### src/rtl/fir_pkg.sv
// Shared types and constants for the FIR output display path.
package fir_pkg;

  localparam int unsigned DATA_W = 16;
  localparam int unsigned DIGITS = 5;
  localparam int unsigned BCD_W  = 4 * DIGITS;
  localparam int unsigned CNT_W  = 4;

  typedef enum logic [1:0] {
    IDLE  = 2'd0,
    CONV  = 2'd1,
    LATCH = 2'd2
  } state_e;

  // Active-low segments ordered {g,f,e,d,c,b,a}.
  localparam logic [6:0] SEG_DIGIT [0:9] = '{
    7'b1000000, 7'b1111001, 7'b0100100, 7'b0110000, 7'b0011001,
    7'b0010010, 7'b0000010, 7'b1111000, 7'b0000000, 7'b0010000
  };
  localparam logic [6:0] SEG_BLANK = 7'b1111111;
  localparam logic [6:0] SEG_MINUS = 7'b0111111;

endpackage

### src/rtl/seg7_decode.sv
// One BCD digit to active-low seven-segment pattern, with forced blanking.
module seg7_decode
  import fir_pkg::*;
(
  input  logic [3:0] digit,
  input  logic       blank,
  output logic [6:0] seg_c
);

  always_comb begin
    seg_c = SEG_BLANK;
    if (!blank && (digit <= 4'd9)) seg_c = SEG_DIGIT[digit];
  end

endmodule

### src/rtl/fir_hex_display.sv
// Signed sample to sign + five decimal digits on HEX5..HEX0 via sequential
// double-dabble; one display_valid pulse per displayed value.
module fir_hex_display
  import fir_pkg::*;
#(
  parameter int unsigned BLANK_LEADING = 1,
  parameter int unsigned DATA_W        = fir_pkg::DATA_W
) (
  input  logic              CLOCK_50,
  input  logic              rst,
  input  logic [DATA_W-1:0] sample_in,
  input  logic              sample_valid,
  output logic              sample_ready,
  output logic [6:0]        HEX0,
  output logic [6:0]        HEX1,
  output logic [6:0]        HEX2,
  output logic [6:0]        HEX3,
  output logic [6:0]        HEX4,
  output logic [6:0]        HEX5,
  output logic              display_valid
);

  state_e             state_q, state_d;
  logic               neg_q, neg_d;
  logic               nz_q, nz_d;
  logic [DATA_W-1:0]  mag_q, mag_d;
  logic [BCD_W-1:0]   bcd_q, bcd_d;
  logic [CNT_W-1:0]   cnt_q, cnt_d;
  logic [6:0]         hex_q [6];
  logic [6:0]         hex_d [6];
  logic               dv_q, dv_d;

  logic [BCD_W-1:0]   bcd_adj_c;
  logic [DIGITS-1:0]  blank_c;
  logic [6:0]         seg_c [DIGITS];

  assign sample_ready = (state_q == IDLE);

  // A digit blanks only when it and every more significant digit are zero.
  always_comb begin
    logic lead;
    lead    = (BLANK_LEADING != 0);
    blank_c = '0;
    for (int i = DIGITS - 1; i >= 1; i--) begin
      lead       = lead && (bcd_q[4*i +: 4] == 4'd0);
      blank_c[i] = lead;
    end
  end

  for (genvar g = 0; g < DIGITS; g++) begin : g_dec
    seg7_decode u_dec (
      .digit (bcd_q[4*g +: 4]),
      .blank (blank_c[g]),
      .seg_c (seg_c[g])
    );
  end

  // Shift-add-3 correction applied before each shift.
  always_comb begin
    bcd_adj_c = bcd_q;
    for (int i = 0; i < DIGITS; i++) begin
      if (bcd_q[4*i +: 4] >= 4'd5) bcd_adj_c[4*i +: 4] = bcd_q[4*i +: 4] + 4'd3;
    end
  end

  always_comb begin
    state_d = state_q;
    neg_d   = neg_q;
    nz_d    = nz_q;
    mag_d   = mag_q;
    bcd_d   = bcd_q;
    cnt_d   = cnt_q;
    hex_d   = hex_q;
    dv_d    = 1'b0;
    case (state_q)
      IDLE: begin
        if (sample_valid) begin
          neg_d   = sample_in[DATA_W-1];
          nz_d    = (sample_in != '0);
          mag_d   = sample_in[DATA_W-1] ? DATA_W'(-sample_in) : sample_in;
          bcd_d   = '0;
          cnt_d   = '0;
          state_d = CONV;
        end
      end
      CONV: begin
        {bcd_d, mag_d} = {bcd_adj_c, mag_q} << 1;
        cnt_d          = cnt_q + CNT_W'(1);
        if (cnt_q == CNT_W'(DATA_W - 1)) state_d = LATCH;
      end
      LATCH: begin
        for (int i = 0; i < DIGITS; i++) hex_d[i] = seg_c[i];
        hex_d[5] = (neg_q && nz_q) ? SEG_MINUS : SEG_BLANK;
        dv_d     = 1'b1;
        state_d  = IDLE;
      end
      default: state_d = IDLE;
    endcase
  end

  always_ff @(posedge CLOCK_50 or negedge rst) begin
    if (!rst) begin
      state_q <= IDLE;
      neg_q   <= 1'b0;
      nz_q    <= 1'b0;
      mag_q   <= '0;
      bcd_q   <= '0;
      cnt_q   <= '0;
      dv_q    <= 1'b0;
      hex_q[0] <= SEG_DIGIT[0];
      for (int i = 1; i < 6; i++) hex_q[i] <= SEG_BLANK;
    end else begin
      state_q <= state_d;
      neg_q   <= neg_d;
      nz_q    <= nz_d;
      mag_q   <= mag_d;
      bcd_q   <= bcd_d;
      cnt_q   <= cnt_d;
      dv_q    <= dv_d;
      for (int i = 0; i < 6; i++) hex_q[i] <= hex_d[i];
    end
  end

  assign HEX0          = hex_q[0];
  assign HEX1          = hex_q[1];
  assign HEX2          = hex_q[2];
  assign HEX3          = hex_q[3];
  assign HEX4          = hex_q[4];
  assign HEX5          = hex_q[5];
  assign display_valid = dv_q;

endmodule

### config.mk
export PLATFORM = asap7
export DESIGN_NAME = fir_hex_display
export DESIGN_NICKNAME = d
export VERILOG_FILES = /design/src/rtl/fir_pkg.sv /design/src/rtl/seg7_decode.sv /design/src/rtl/fir_hex_display.sv
export SDC_FILE = /design/constraint.sdc
export NUM_CORES = 1
export LEC_CHECK = 0
export ABC_AREA = 0
export BUFFER_PORTS_ARGS = -buffer_cell BUFx2_ASAP7_75t_R
export CORE_MARGIN = 2
export CORE_UTILIZATION = 55
export CORNER = TC
export DETAILED_ROUTE_END_ITERATION = 12
export HOLD_SLACK_MARGIN = 5.0
export PLACE_DENSITY_LB_ADDON = 0.08
export SYNTH_ARGS = -nofsm -noshare
export SYNTH_HDL_FRONTEND = slang
export SYNTH_SLANG_ARGS = --single-unit
export TNS_END_PERCENT = 20
### constraint.sdc
# times in ps, capacitances in fF
create_clock -name CLOCK_50 -period 300 [get_ports CLOCK_50]
set_input_delay 60 -clock CLOCK_50 [delete_from_list [all_inputs] [get_ports CLOCK_50]]
set_output_delay 60 -clock CLOCK_50 [all_outputs]
set_load 1 [all_outputs]
# Word-level counts from Yosys, hierarchy flattened
# Memory sizes are Yosys's and may differ from the RTL's.
# Index checks and enable logic that the tools add are counted.
[word_totals]
reg_bits = 87
mem_bits_ro = 560
inputBits = 19
out_inout_bits = 44
word_cells = 104
n_memories = 5
[memory_table]
columns = ["memory", "depth", "width", "read_ports", "rd_clocked_by_memory_dff", "wr", "line_no", "rtl"]
rows = [
  ["(name not given)", 16, 7, 1, 0, 0, "seg7_decode.sv:12", "if (!blank && (digit <= 4'd9)) seg_c = SEG_DIGIT[digit];"],
  ["(name not given)", 16, 7, 1, 0, 0, "seg7_decode.sv:12", ""],
  ["(name not given)", 16, 7, 1, 0, 0, "seg7_decode.sv:12", ""],
  ["(name not given)", 16, 7, 1, 0, 0, "seg7_decode.sv:12", ""],
  ["(name not given)", 16, 7, 1, 0, 0, "seg7_decode.sv:12", ""],
]
[classes]
add_sub_neg = 7
magnitude_cmp = 15
n_eq_ne = 5
mux = 32
bitwise_logic = 5
n_reduce_logical = 22
[ops]
columns = ["op", "count"]
rows = [
  ["7-bit 2-to-1 mux", 16],
  ["20-bit case mux with 2 select lines", 1],
  ["16-bit 2-to-1 mux", 2],
  ["16-bit case mux with 2 select lines", 1],
  ["5-bit >= comparator, second input constant", 5],
  ["4-bit NOT with 5-bit output", 5],
  ["4-bit by 3-bit >= comparator with 1-bit output, second input constant", 5],
  ["4-bit less-or-equal comparator, second input constant", 5],
  ["20-bit 2-to-1 mux", 1],
  ["4-bit 2-to-1 mux", 5],
  ["4-bit by 2-bit adder with 4-bit output, second input constant", 4],
  ["4-bit logical NOT", 4],
  ["16-bit negator", 1],
  ["16-bit nonzero test", 1],
  ["1-bit logical AND", 8],
  ["4-bit case mux with 2 select lines", 1],
  ["2-bit AND reduction", 3],
  ["4-bit by 1-bit adder with 4-bit output, second input constant", 1],
  ["4-bit == test, second input constant", 1],
  ["1-bit logical NOT", 4],
  ["2-bit 2-to-1 mux", 2],
  ["2-bit inequality test, second input constant", 2],
  ["2-bit case mux with 2 select lines", 1],
  ["3-bit by 2-bit adder with 3-bit output, second input constant", 1],
  ["6 further kinds", 6],
]

# Depth between registers and ports, before layout
# Gate-level depths: netlist (run 1).
[logic_depth]
depth_word = 7
ltp_mapped = 7
ltp_nobuf = 6

# Modules after synthesis
# A second synthesis (run 1) with hierarchy kept.
[hier_totals]
hier_cells = 593
area_unflattened_um2 = 75.903
[modules_own_cells]
columns = ["module", "n_inst", "cells_each", "area_per_inst_um2", "seq_area_each_um2"]
rows = [
  ["fir_hex_display", 1, 443, 62.257, 30.705],
  ["seg7_decode (g_dec[2].u_dec ...)", 3, 30, 2.566, 0.000],
  ["seg7_decode (g_dec[0].u_dec ...)", 2, 30, 2.974, 0.000],
]

# Worst setup path after synthesis (run 1)
# Ideal clock, no wire load.
[synth_path]
path_kind = "flip-flop to flip-flop"
from = "register bcd_q[16]"
to = "register hex_q, in the netlist HEX1[0]"
setup_time_ps = 27.9
t_arrival_ps = 259.4
required_time_ps = 272.1
slack_ps = 12.7
stages_incl_launch_ff = 7
path_buffers = 1
period_less_slack_ps = 287.3
path_cell_list = "DFFASRHQNx1 NAND2x1 OR4x1 OR3x1 OA211x2 BUFx2 AOI22x1"
[synth_between]
elab_chain_cells = 7
[synth_lines]
columns = ["element", "line_no", "rtl"]
rows = [
  ["from (decl)", "fir_hex_display.sv:27", "logic [BCD_W-1:0] bcd_q, bcd_d;"],
  ["from (signal assigned)", "fir_hex_display.sv:107", "bcd_q <= '0;"],
  ["from (signal assigned)", "fir_hex_display.sv:117", "bcd_q <= bcd_d;"],
  ["4-bit logical NOT", "fir_hex_display.sv:45", "lead = lead && (bcd_q[4*i +: 4] == 4'd0);"],
  ["1-bit logical AND (3 in a row)", "fir_hex_display.sv:45", ""],
  ["1-bit logical NOT", "seg7_decode.sv:12", ""],
  ["1-bit logical AND", "seg7_decode.sv:12", ""],
  ["7-bit 2-to-1 mux", "seg7_decode.sv:12", ""],
  ["to (decl)", "fir_hex_display.sv:29", "logic [6:0] hex_q [6];"],
]
# No other way between the ends.
# A chain may end at the register's enable or synchronous reset.

# Worst setup path after layout (run 1)
[layout_path]
from = "register state_q[1]"
to = "output port sample_ready"
[layout_between]
elab_chain_cells = 1
[layout_lines]
columns = ["element", "line_no", "rtl"]
rows = [
  ["from (decl)", "fir_hex_display.sv:23", "state_e state_q, state_d;"],
  ["from (signal assigned)", "fir_hex_display.sv:113", "state_q <= state_d;"],
  ["2-bit logical NOT", "fir_hex_display.sv:37", "assign sample_ready = (state_q == IDLE);"],
  ["to (decl)", "fir_hex_display.sv:13", "output logic sample_ready,"],
]
# No other way between the ends.

==> flow_metrics.env, run 1 <==
export IMPL_clock_skew_ps=4.37
export IMPL_worst_setup_path_end_kind="primary output"
export IMPL_synthFlopType="DFFASRHQNx1"
export IMPL_layout_drive_gt1_share=0.320
export IMPL_cts_tree="built"
export IMPL_num_vias=5037
export IMPL_dp_hpwl_um=989
export IMPL_synthCells=495
export IMPL_fillers=684
export IMPL_fp_dieW_um=15.3
export IMPL_period_share=0.953
export IMPL_layout_common_cells="TIEHIx1, DFFASRHQNx1, INVx1"
export IMPL_clock_path_buffers=2
export IMPL_design_area_um2=82.9
export IMPL_gp_congestion=0.542
export IMPL_final_common_cell="TIEHIx1"
export IMPL_cts_resized=0
export IMPL_gr_total_overflow=0
export IMPL_syn_area_per_cell_um2=0.143
export IMPL_synth_area_um2=70.7
export IMPL_hold_ws_ps=11.9
export IMPL_leakage_nw=56.3
export IMPL_cts_setup_buffers=0
export IMPL_maxCapViolCount=0
export IMPL_maxSlewViolCount=0
export IMPL_clk_latency_ps=64
export IMPL_track_usage=0.0722
export IMPL_async_reset_ff_frac=1.00
export IMPL_worstPathMaxFanout=24
export IMPL_grt_pass1_wl_um=2220
export IMPL_dieArea_um2=235
export IMPL_crit_type="register to primary output"
export IMPL_ys_types=31
export IMPL_row_count=41
export IMPL_place_area_um2=81.0
export IMPL_maxSlewHeadroom=0.480
export IMPL_area_delta_synth_final_pct=17.2
export IMPL_io_pins=63
export IMPL_final_nets=657
export IMPL_yosysSeqAreaShare=0.434
export IMPL_viasPerCell=6.95
export IMPL_cts_root_buffer_cell="BUFx4"
export IMPL_irDropWorstVdd_mv=10.5
export IMPL_synth_seq_cells=81
export IMPL_grt_pass1_vias=4561
export IMPL_core_area_um2=124
export IMPL_num_antenna_cells=0
export IMPL_yosysWarnings=1
export IMPL_cts_buffers=9
export IMPL_power_total_mw=1.86
export IMPL_worstMarginPinSlew_ps=166
export IMPL_htree_levels=3
export IMPL_dp_cells=709
export IMPL_power_density_mw_per_mm2=22400
export IMPL_arrival_ps=226
export IMPL_critPathLaunchType="register"
export IMPL_start_util=0.568
export IMPL_cts_hold_buf=0
export IMPL_layout_cells_non_filler=725
export IMPL_critical_path_required_ps=240
export IMPL_drt_antenna_violating_nets=0
export IMPL_hold_viol_final=0
export IMPL_clock_sinks=81
export IMPL_min_path_type="input port to async pin"
export IMPL_rsz0062_at_grt="false"
export IMPL_grt_max_degree=82
export IMPL_die_y_um=15.3
export IMPL_first_pass_iters=4
export IMPL_wirelength_um=1380
export IMPL_wl_per_cell_um=1.90
export IMPL_portBuffers=56
export IMPL_finalCriticalPeriod_ps=286
export IMPL_drt_iter0_drc=163
export IMPL_setup_viol=0
export IMPL_clkTransAtPathRegs_ps=25
export IMPL_drc=0
export IMPL_status="complete, no violations"
export IMPL_timing_fmax_ghz=3.50
## report_power, final
part	internal, mW	switching, mW
logic	0.515	0.497
registers	0.495	0.135
clock network	0.109	0.105
total	1.12	0.737
## final timing paths
kind / cells after the start / to / startpoint / slack, ps
worst max-delay path: 3 / sample_ready / state_q[1] / 14
worst min-delay path: 2 / mag_q[3] / rst / 12
worst max register to register: 5 / HEX1[5] / bcd_q[15] / 22
worst min register to register: 1 / HEX4[5] / HEX4[5] / 55
max in group asynchronous: 2 / HEX3[6] / rst / 187
min in group CLOCK_50: 2 / mag_q[0] / sample_valid / 24
## state kept, by name (all words and copies together) (netlist names)
name           flops
HEX3               7
display_valid      1
cnt_q              4
HEX0               7
nz_q               1
HEX4               7
HEX5               1
mag_q             16
bcd_q             20
HEX2               7
neg_q              1
HEX1               7
state_q            2
## cell families after synthesis
family | Yosys count | share of synthesized area
buffers and inverters | 110 | 0.0873
and+or+nand+nor | 107 | 0.136
adders and majority gates | 2 | 0.00371
AOI/OAI and AO/OA | 169 | 0.281
other | 1 | 0.000619
xor gates and xnor gates | 25 | 0.0567
DFF | 81 | 0.434
## layer usage
metal	global-route usage	wire (um)	vias to the layer above
M1	-	-	1906
M2	0.163	506	2783
M3	0.146	691	306
M4	0.0216	136	42
M5	0.0220	42	0
M6	0	0	0
M7	0	0	-
## final cells by class
class | count | area (um^2) | area share
multi-input cells | 303 | 33.8 | 0.407
flip-flops and latches | 81 | 30.7 | 0.371
repair buffers | 92 | 7.54 | 0.0910
tie cells | 87 | 3.81 | 0.0459
inverters | 64 | 2.80 | 0.0338
well taps | 82 | 2.39 | 0.0289
clock buffers | 15 | 1.79 | 0.0216
clock inverters | 1 | 0.0729 | 0.000880
## cells in the mapped netlist (2+ instances only)
cell type	number	area share
AND3x1	27	0.033
AO32x1	11	0.018
OA21x2	31	0.045
AOI21x1	14	0.023
NAND2x1	23	0.028
AND2x2	13	0.016
AOI221x1	8	0.023
NOR2x1	8	0.0099
XOR2x2	2	0.0045
AOI211x1	2	0.0050
OAI22x1	9	0.019
OA211x2	17	0.028
AOI22x1	15	0.031
OR2x2	8	0.0099
AO21x1	40	0.050
INVx1	64	0.040
DFFASRHQNx1	81	0.43
BUFx2	45	0.046
XNOR2x2	23	0.052
AO221x1	5	0.010
OR5x1	2	0.0033
OR3x1	18	0.022
MAJx2	2	0.0037
OR4x1	6	0.0087
OAI21x1	15	0.025
## worst max-delay path, cell delays in order (launching register included)
cell         delay [ps]
DFFASRHQNx1          63
BUFx3                42
AND2x2               33
BUFx2                21
## through the flow
| stage | setup TNS [ps] | utilization | setup WS [ps] |
|---|---|---|---|
| 6_report | 0 | 0.666 | 14.0 |
| 5_1_grt | 0 | 0.666 | 3.07 |
| 4_1_cts | 0 | 0.666 | 12.9 |
| 3_5_place_dp | -5.48 | 0.651 | -5.48 |
| 3_3_place_gp | -4.98 | 0.651 | -4.98 |
| 2_1_floorplan | 0 | - | 12.7 |
(Power assumes the default switching activity.)
==> inputs of run 2 (changes only) <==
==> constraint.sdc (replaced) <==
# times in ps, capacitances in fF
create_clock -name CLOCK_50 -period 300 [get_ports CLOCK_50]
set_input_delay 15 -clock CLOCK_50 [delete_from_list [all_inputs] [get_ports CLOCK_50]]
set_output_delay 15 -clock CLOCK_50 [all_outputs]
set_load 1 [all_outputs]
==> run 2 against run 1 <==
Compared with the run above:
- global-route usage up 0.25 points
- combinational power is essentially flat
- sequential cell count is the same
- maximum frequency is 4.4% higher
- first-iteration DRC count is 9.2% higher
- sequential share of layout area decreased by 0.80 points
- count of clock-buffer cells in the layout fell by 1
- critical path type is now register to register
- largest cell class unchanged
- largest power group unchanged
==> flow_metrics.env, run 2 (same netlist as run 1, synthesis figures left out) <==
export IMPL_drc=0
export IMPL_dp_cells=706
export IMPL_cts_root_buffer_cell="BUFx4"
export IMPL_clock_path_buffers=2
export IMPL_track_usage=0.0747
export IMPL_gr_usage_m3=0.146
export IMPL_maxSlewViolCount=0
export IMPL_layout_drive_gt1_share=0.351
export IMPL_layout_cells_non_filler=755
export IMPL_dieArea_um2=235
export IMPL_rsz0062_at_grt="false"
export IMPL_gr_total_overflow=0
export IMPL_layout_common_cells="BUFx2, TIEHIx1, DFFASRHQNx1"
export IMPL_place_area_um2=80.7
export IMPL_dp_hpwl_um=1030
export IMPL_wl_per_cell_um=1.90
export IMPL_die_y_um=15.3
export IMPL_design_area_um2=84.7
export IMPL_fin_util=0.681
export IMPL_core_area_um2=124
export IMPL_reg_top3="bcd_q (20), mag_q (16)"
export IMPL_viasPerCell=6.92
export IMPL_grt_busiest_layer="M2"
export IMPL_use_m4=0.0219
export IMPL_m2Wirelength_um=547
export IMPL_wirelength_um=1440
export IMPL_hold_viol_final=0
export IMPL_grt_use_m2=0.174
export IMPL_largest_reg_flops=20
export IMPL_cts_setup_buffers=0
export IMPL_drt_iter0_drc=178
export IMPL_final_common_cell="BUFx2"
export IMPL_portBuffers=56
export IMPL_finalCriticalPeriod_ps=274
export IMPL_grt_pass1_vias=4622
export IMPL_timing_fmax_ghz=3.65
export IMPL_setup_viol=0
export IMPL_num_vias=5224
export IMPL_top_register="bcd_q"
export IMPL_area_delta_synth_final_pct=19.8
export IMPL_cts_buffers=9
export IMPL_tns_ps=0
export IMPL_worstMarginPinSlew_ps=157
export IMPL_place_ws_ps=28.1
export IMPL_drt_antenna_violating_nets=0
export IMPL_grt_pass1_wl_um=2290
export IMPL_status="complete, no violations"
export IMPL_critical_path_required_ps=345
export IMPL_irDropWorstVdd_mv=11.0
export IMPL_io_pins=63
export IMPL_power_density_mw_per_mm2=21800
export IMPL_cts_tree="built"
export IMPL_critPathLaunchType="register"
export IMPL_maxSlewHeadroom=0.511
export IMPL_min_path_type="input port to async pin"
export IMPL_clk_latency_ps=64
export IMPL_clock_skew_ps=4.14
export IMPL_htree_levels=3
export IMPL_fp_dieW_um=15.3
export IMPL_clkTransAtPathRegs_ps=25
export IMPL_wl_m4_um=148
export IMPL_worstPathMaxFanout=7
export IMPL_crit_type="register to register"
export IMPL_first_pass_iters=3
export IMPL_final_setup_worst_slack_ps=26.2
export IMPL_period_share=0.913
export IMPL_wl_m3_um=697
export IMPL_row_count=41
export IMPL_maxCapViolCount=0
export IMPL_leakage_nw=57.8
export IMPL_num_antenna_cells=0
export IMPL_gp_congestion=0.559
export IMPL_arrival_ps=319
export IMPL_final_nets=687
export IMPL_worst_setup_path_end_kind="register"
export IMPL_clock_sinks=81
export IMPL_start_util=0.568
export IMPL_grt_max_degree=39
==> run 2: final cells by class <==
cell class              instances  area (um^2)
clock buffers                  14         1.41
fillers                       689         39.6
well taps                      82         2.39
repair buffers                122         9.68
inverters                      64         2.80
clock inverters                 2        0.146
tie cells                      87         3.81
multi-input cells             303         33.8
flip-flops and latches         81         30.7
==> run 2: timing repair <==
item / in CTS / in global routing
setup endpoints to repair: 0 / 0
hold endpoints to repair: 47 / 0
hold buffers: 33 / 0
gates resized for setup: 0 / 0
==> run 2: per-layer routing <==
metal,vias up,part of all wire
M7,-,0
M6,0,0
M5,0,0.030
M4,49,0.10
M3,324,0.49
M2,2885,0.38
M1,1966,-
==> run 2: final timing paths <==
check / slack, ps / end / depth (start not counted) / startpoint
min in group CLOCK_50: 16 / mag_q[12] / 5 / sample_in[12]
min: 11 / bcd_q[7] / 5 / rst
max reg2reg: 26 / HEX1[5] / 5 / bcd_q[15]
max in group asynchronous: 174 / HEX3[1] / 5 / rst
max: 26 / HEX1[5] / 5 / bcd_q[15]
min reg2reg: 56 / HEX0[2] / 1 / HEX0[2]
==> run 2: worst max-delay path, cell delays in order, from the launching register on <==
cell         delay, ps
DFFASRHQNx1         73
NAND2x1             17
OR4x1               49
OR3x1               42
OA211x2             51
AOI22x1             21
==> run 2: where the power goes <==
part	switching (mW)	internal (mW)	total (mW)
registers	0.129	0.495	0.623
logic	0.507	0.523	1.03
clock network	0.108	0.0835	0.191
total	0.743	1.10	1.84
==> run 2: metrics by stage <==
stage	hold WS [ps]	power [mW]
floorplan	-11.7	1.45
global placement	36.5	1.64
detailed placement	35.8	1.65
CTS	11.4	1.85
global route	11.0	1.92
finish	11.5	1.84
==> inputs of run 3 (changes only) <==
PLACE_DENSITY_LB_ADDON = 0.2   (was 0.08)
SYNTH_HIERARCHICAL = 1   (was unset)
SYNTH_MINIMUM_KEEP_SIZE = 0   (was unset)
==> run 3 against run 2 <==
Compared with the run above:
- the flow now finishes with violations (setup timing)
- combinational power barely moved
- final area rose by 5.7%
- sequential share of layout area fell by 1.9 points
- utilization fell by 0.45 points
- critical path depth rose by 4
- synthesized cell count rose by 20%
==> flow_metrics.env, run 3 <==
export IMPL_yosysMostFrequentCell="AO21x1"
export IMPL_yosysWarnings=37
export IMPL_gp_congestion=0.535
export IMPL_wl_per_cell_um=1.70
export IMPL_dieArea_um2=248
export IMPL_leakage_nw=64.9
export IMPL_num_antenna_cells=0
export IMPL_row_count=42
export IMPL_final_setup_worst_slack_ps=-11.6
export IMPL_cp_buffers_inverters=0
export IMPL_core_area_um2=132
export IMPL_use_m4=0.0268
export IMPL_reg_top3="bcd_q (20), mag_q (16)"
export IMPL_clock_skew_ps=5.32
export IMPL_wirelength_um=1460
export IMPL_design_area_um2=89.5
export IMPL_hold_depth=4
export IMPL_io_pins=63
export IMPL_yosysSeqAreaShare=0.405
export IMPL_crit_family="simple AND/OR/NAND/NOR gates"
export IMPL_final_common_cell="AO21x1"
export IMPL_arrival_ps=360
export IMPL_grt_pass1_wl_um=2450
export IMPL_critPathLaunchType="register"
export IMPL_clock_sinks=81
export IMPL_drt_iter0_drc=150
export IMPL_synth_seq_cells=81
export IMPL_worst_setup_path_end_kind="register"
export IMPL_cts_buffers=9
export IMPL_gr_usage_m3=0.151
export IMPL_num_vias=5754
export IMPL_period_share=1.04
export IMPL_setup_viol=7
export IMPL_largest_reg_flops=20
export IMPL_gr_total_overflow=0
export IMPL_dp_hpwl_um=1070
export IMPL_reg2reg_slack_ps=-12
export IMPL_syn_area_per_cell_um2=0.128
export IMPL_reg2reg_depth=9
export IMPL_maxSlewHeadroom=0.582
export IMPL_cp_startpoint="bcd_q[16]"
export IMPL_viasPerCell=6.71
export IMPL_cts_setup_buffers=0
export IMPL_min_path_type="input port to register"
export IMPL_dp_cells=816
export IMPL_layout_cells_non_filler=858
export IMPL_synthFlopType="DFFASRHQNx1"
export IMPL_max_stage_delay_ps=65
export IMPL_portBuffers=56
export IMPL_timing_fmax_ghz=3.21
export IMPL_first_pass_iters=3
export IMPL_grt_busiest_layer="M2"
export IMPL_drc=0
export IMPL_yosysTopAreaCellShare=0.405
export IMPL_whs_endpoint="mag_q[2]"
export IMPL_worstPathMaxFanout=3
export IMPL_worstMarginPinSlew_ps=134
export IMPL_clock_path_buffers=2
export IMPL_start_util=0.574
export IMPL_crit_type="register to register"
export IMPL_area_delta_synth_final_pct=17.9
export IMPL_place_area_um2=85.9
export IMPL_rsz0062_at_grt="true"
export IMPL_slowest_stage="DFFASRHQNx1"
export IMPL_r2r_start="bcd_q[16]"
export IMPL_synth_area_um2=75.9
export IMPL_track_usage=0.0735
export IMPL_yosys_top_cells_count="AO21x1, INVx1, DFFASRHQNx1"
export IMPL_power_total_mw=1.73
export IMPL_async_reset_ff_frac=1.00
export IMPL_synthCells=593
export IMPL_layout_common_cells="AO21x1, INVx1, TIEHIx1"
export IMPL_status="complete, but fails checks"
export IMPL_cts_tree="built"
export IMPL_synth_top_cells_by_area="DFFASRHQNx1, AO21x1, INVx1"
export IMPL_min_from="sample_in[2]"
export IMPL_power_density_mw_per_mm2=19300
export IMPL_crit_chain="NAND2x1 -> NOR2x1 -> AND5x2 -> AND5x2 -> AND5x2 -> AO21x1 -> AO221x1 -> AND3x1 -> AO21x1"
export IMPL_layout_drive_gt1_share=0.283
export IMPL_grt_use_m2=0.162
export IMPL_cts_root_buffer_cell="BUFx4"
export IMPL_maxSlewViolCount=0
export IMPL_top_register="bcd_q"
export IMPL_fillers=754
export IMPL_irDropWorstVdd_mv=5.94
export IMPL_grt_pass1_vias=5331
export IMPL_fp_dieW_um=15.7
export IMPL_clk_latency_ps=66
export IMPL_grt_max_degree=37
export IMPL_critical_path_required_ps=349
export IMPL_r2r_end="HEX1[6]"
export IMPL_cpMostUsedCell="AND5x2"
export IMPL_hold_viol_final=0
export IMPL_die_y_um=15.7
export IMPL_clkTransAtPathRegs_ps=26
export IMPL_violations="setup timing"
export IMPL_htree_levels=3
export IMPL_maxCapViolCount=0
export IMPL_drt_antenna_violating_nets=0
export IMPL_ys_types=32
export IMPL_netlist_top_cell_by_area="DFFASRHQNx1"
export IMPL_finalCriticalPeriod_ps=312
export IMPL_final_nets=788
==> run 3: cell types whose count changed in the layout (fill, tap and decap cells not counted), sizes merged, moves of 12 or more <==
cell / before / now
AO21: 40 / 131
INV: 66 / 104
AND3: 27 / 46
AOI22: 15 / 0
AOI21: 14 / 1
OA211: 17 / 5
XNOR2: 23 / 11
==> run 3: metrics by stage <==
stage          hold WS [ps]  TNS [ps]   util  setup WS (ps)
2_1_floorplan         -11.7      -257      -          -45.8
5_1_grt                5.03      -108  0.677          -18.0
4_1_cts                5.48     -49.1  0.676          -10.8
6_report               9.22     -50.6  0.677          -11.6
3_3_place_gp           31.5     -1.86  0.650          -1.86
3_5_place_dp           32.0     -31.6  0.650          -8.42
==> run 3: what timing repair did <==
action / CTS / global route
hold buffers: 24 / 2
gates resized for setup: 1 / 0
gates cloned: 0 / 0
endpoints found under the setup margin: 7 / 9
pin swaps: 2 / 3
endpoints found under the hold margin: 42 / 2
==> run 3: cell type report <==
type / count / area [um^2] / share of cell area
clock buffers: 10 / 1.12 / 0.0125
inverters: 98 / 4.37 / 0.0489
flip-flops and latches: 81 / 30.7 / 0.343
well taps: 84 / 2.45 / 0.0274
multi-input cells: 365 / 36.8 / 0.411
clock inverters: 6 / 0.496 / 0.00554
repair buffers: 121 / 9.52 / 0.106
tie cells: 93 / 4.07 / 0.0454
==> run 3: worst register-to-register path, stage by stage, from the launching register on <==
cell and delay, ps:
DFFASRHQNx1 65, NAND2x1 17, NOR2x1 19, AND5x2 38, AND5x2 37, AND5x2 36, AO21x1 21, AO221x1 22
AND3x1 25, AO21x1 16
==> run 3: metal layers <==
| metal | wire [um] | up-vias |
|---|---|---|
| M1 | - | 2270 |
| M2 | 533 | 3133 |
| M3 | 735 | 306 |
| M4 | 158 | 45 |
| M5 | 35 | 0 |
| M6 | 0 | 0 |
| M7 | 0 | - |
==> run 3: worst max-delay path by stage <==
stage / to / slack (ps) / depth (start not counted)
3_3_place_gp: HEX1[5] / -2 / 9
5_1_grt: HEX1[6] / -18 / 9
2_1_floorplan: HEX1[6] / -46 / 9
3_5_place_dp: HEX1[5] / -8 / 9
4_1_cts: HEX1[6] / -11 / 9
6_report: HEX1[6] / -12 / 9
==> run 3: report_power, final <==
group / total, mW / switching (mW) / internal (mW)
registers: 0.504 / 0.0743 / 0.429
logic: 1.03 / 0.509 / 0.519
clock network: 0.196 / 0.119 / 0.0773
==> run 3: logic make-up (layout without fill, tap and decap cells) <==
family          after synthesis  count (layout)  share of synthesized area
buf+inv                     145             235                      0.112
xor+xnor                     18              18                     0.0380
simple gates                138             138                      0.169
compound gates              209             209                      0.275
other cells                   2              93                    0.00115
flops                        81              81                      0.405
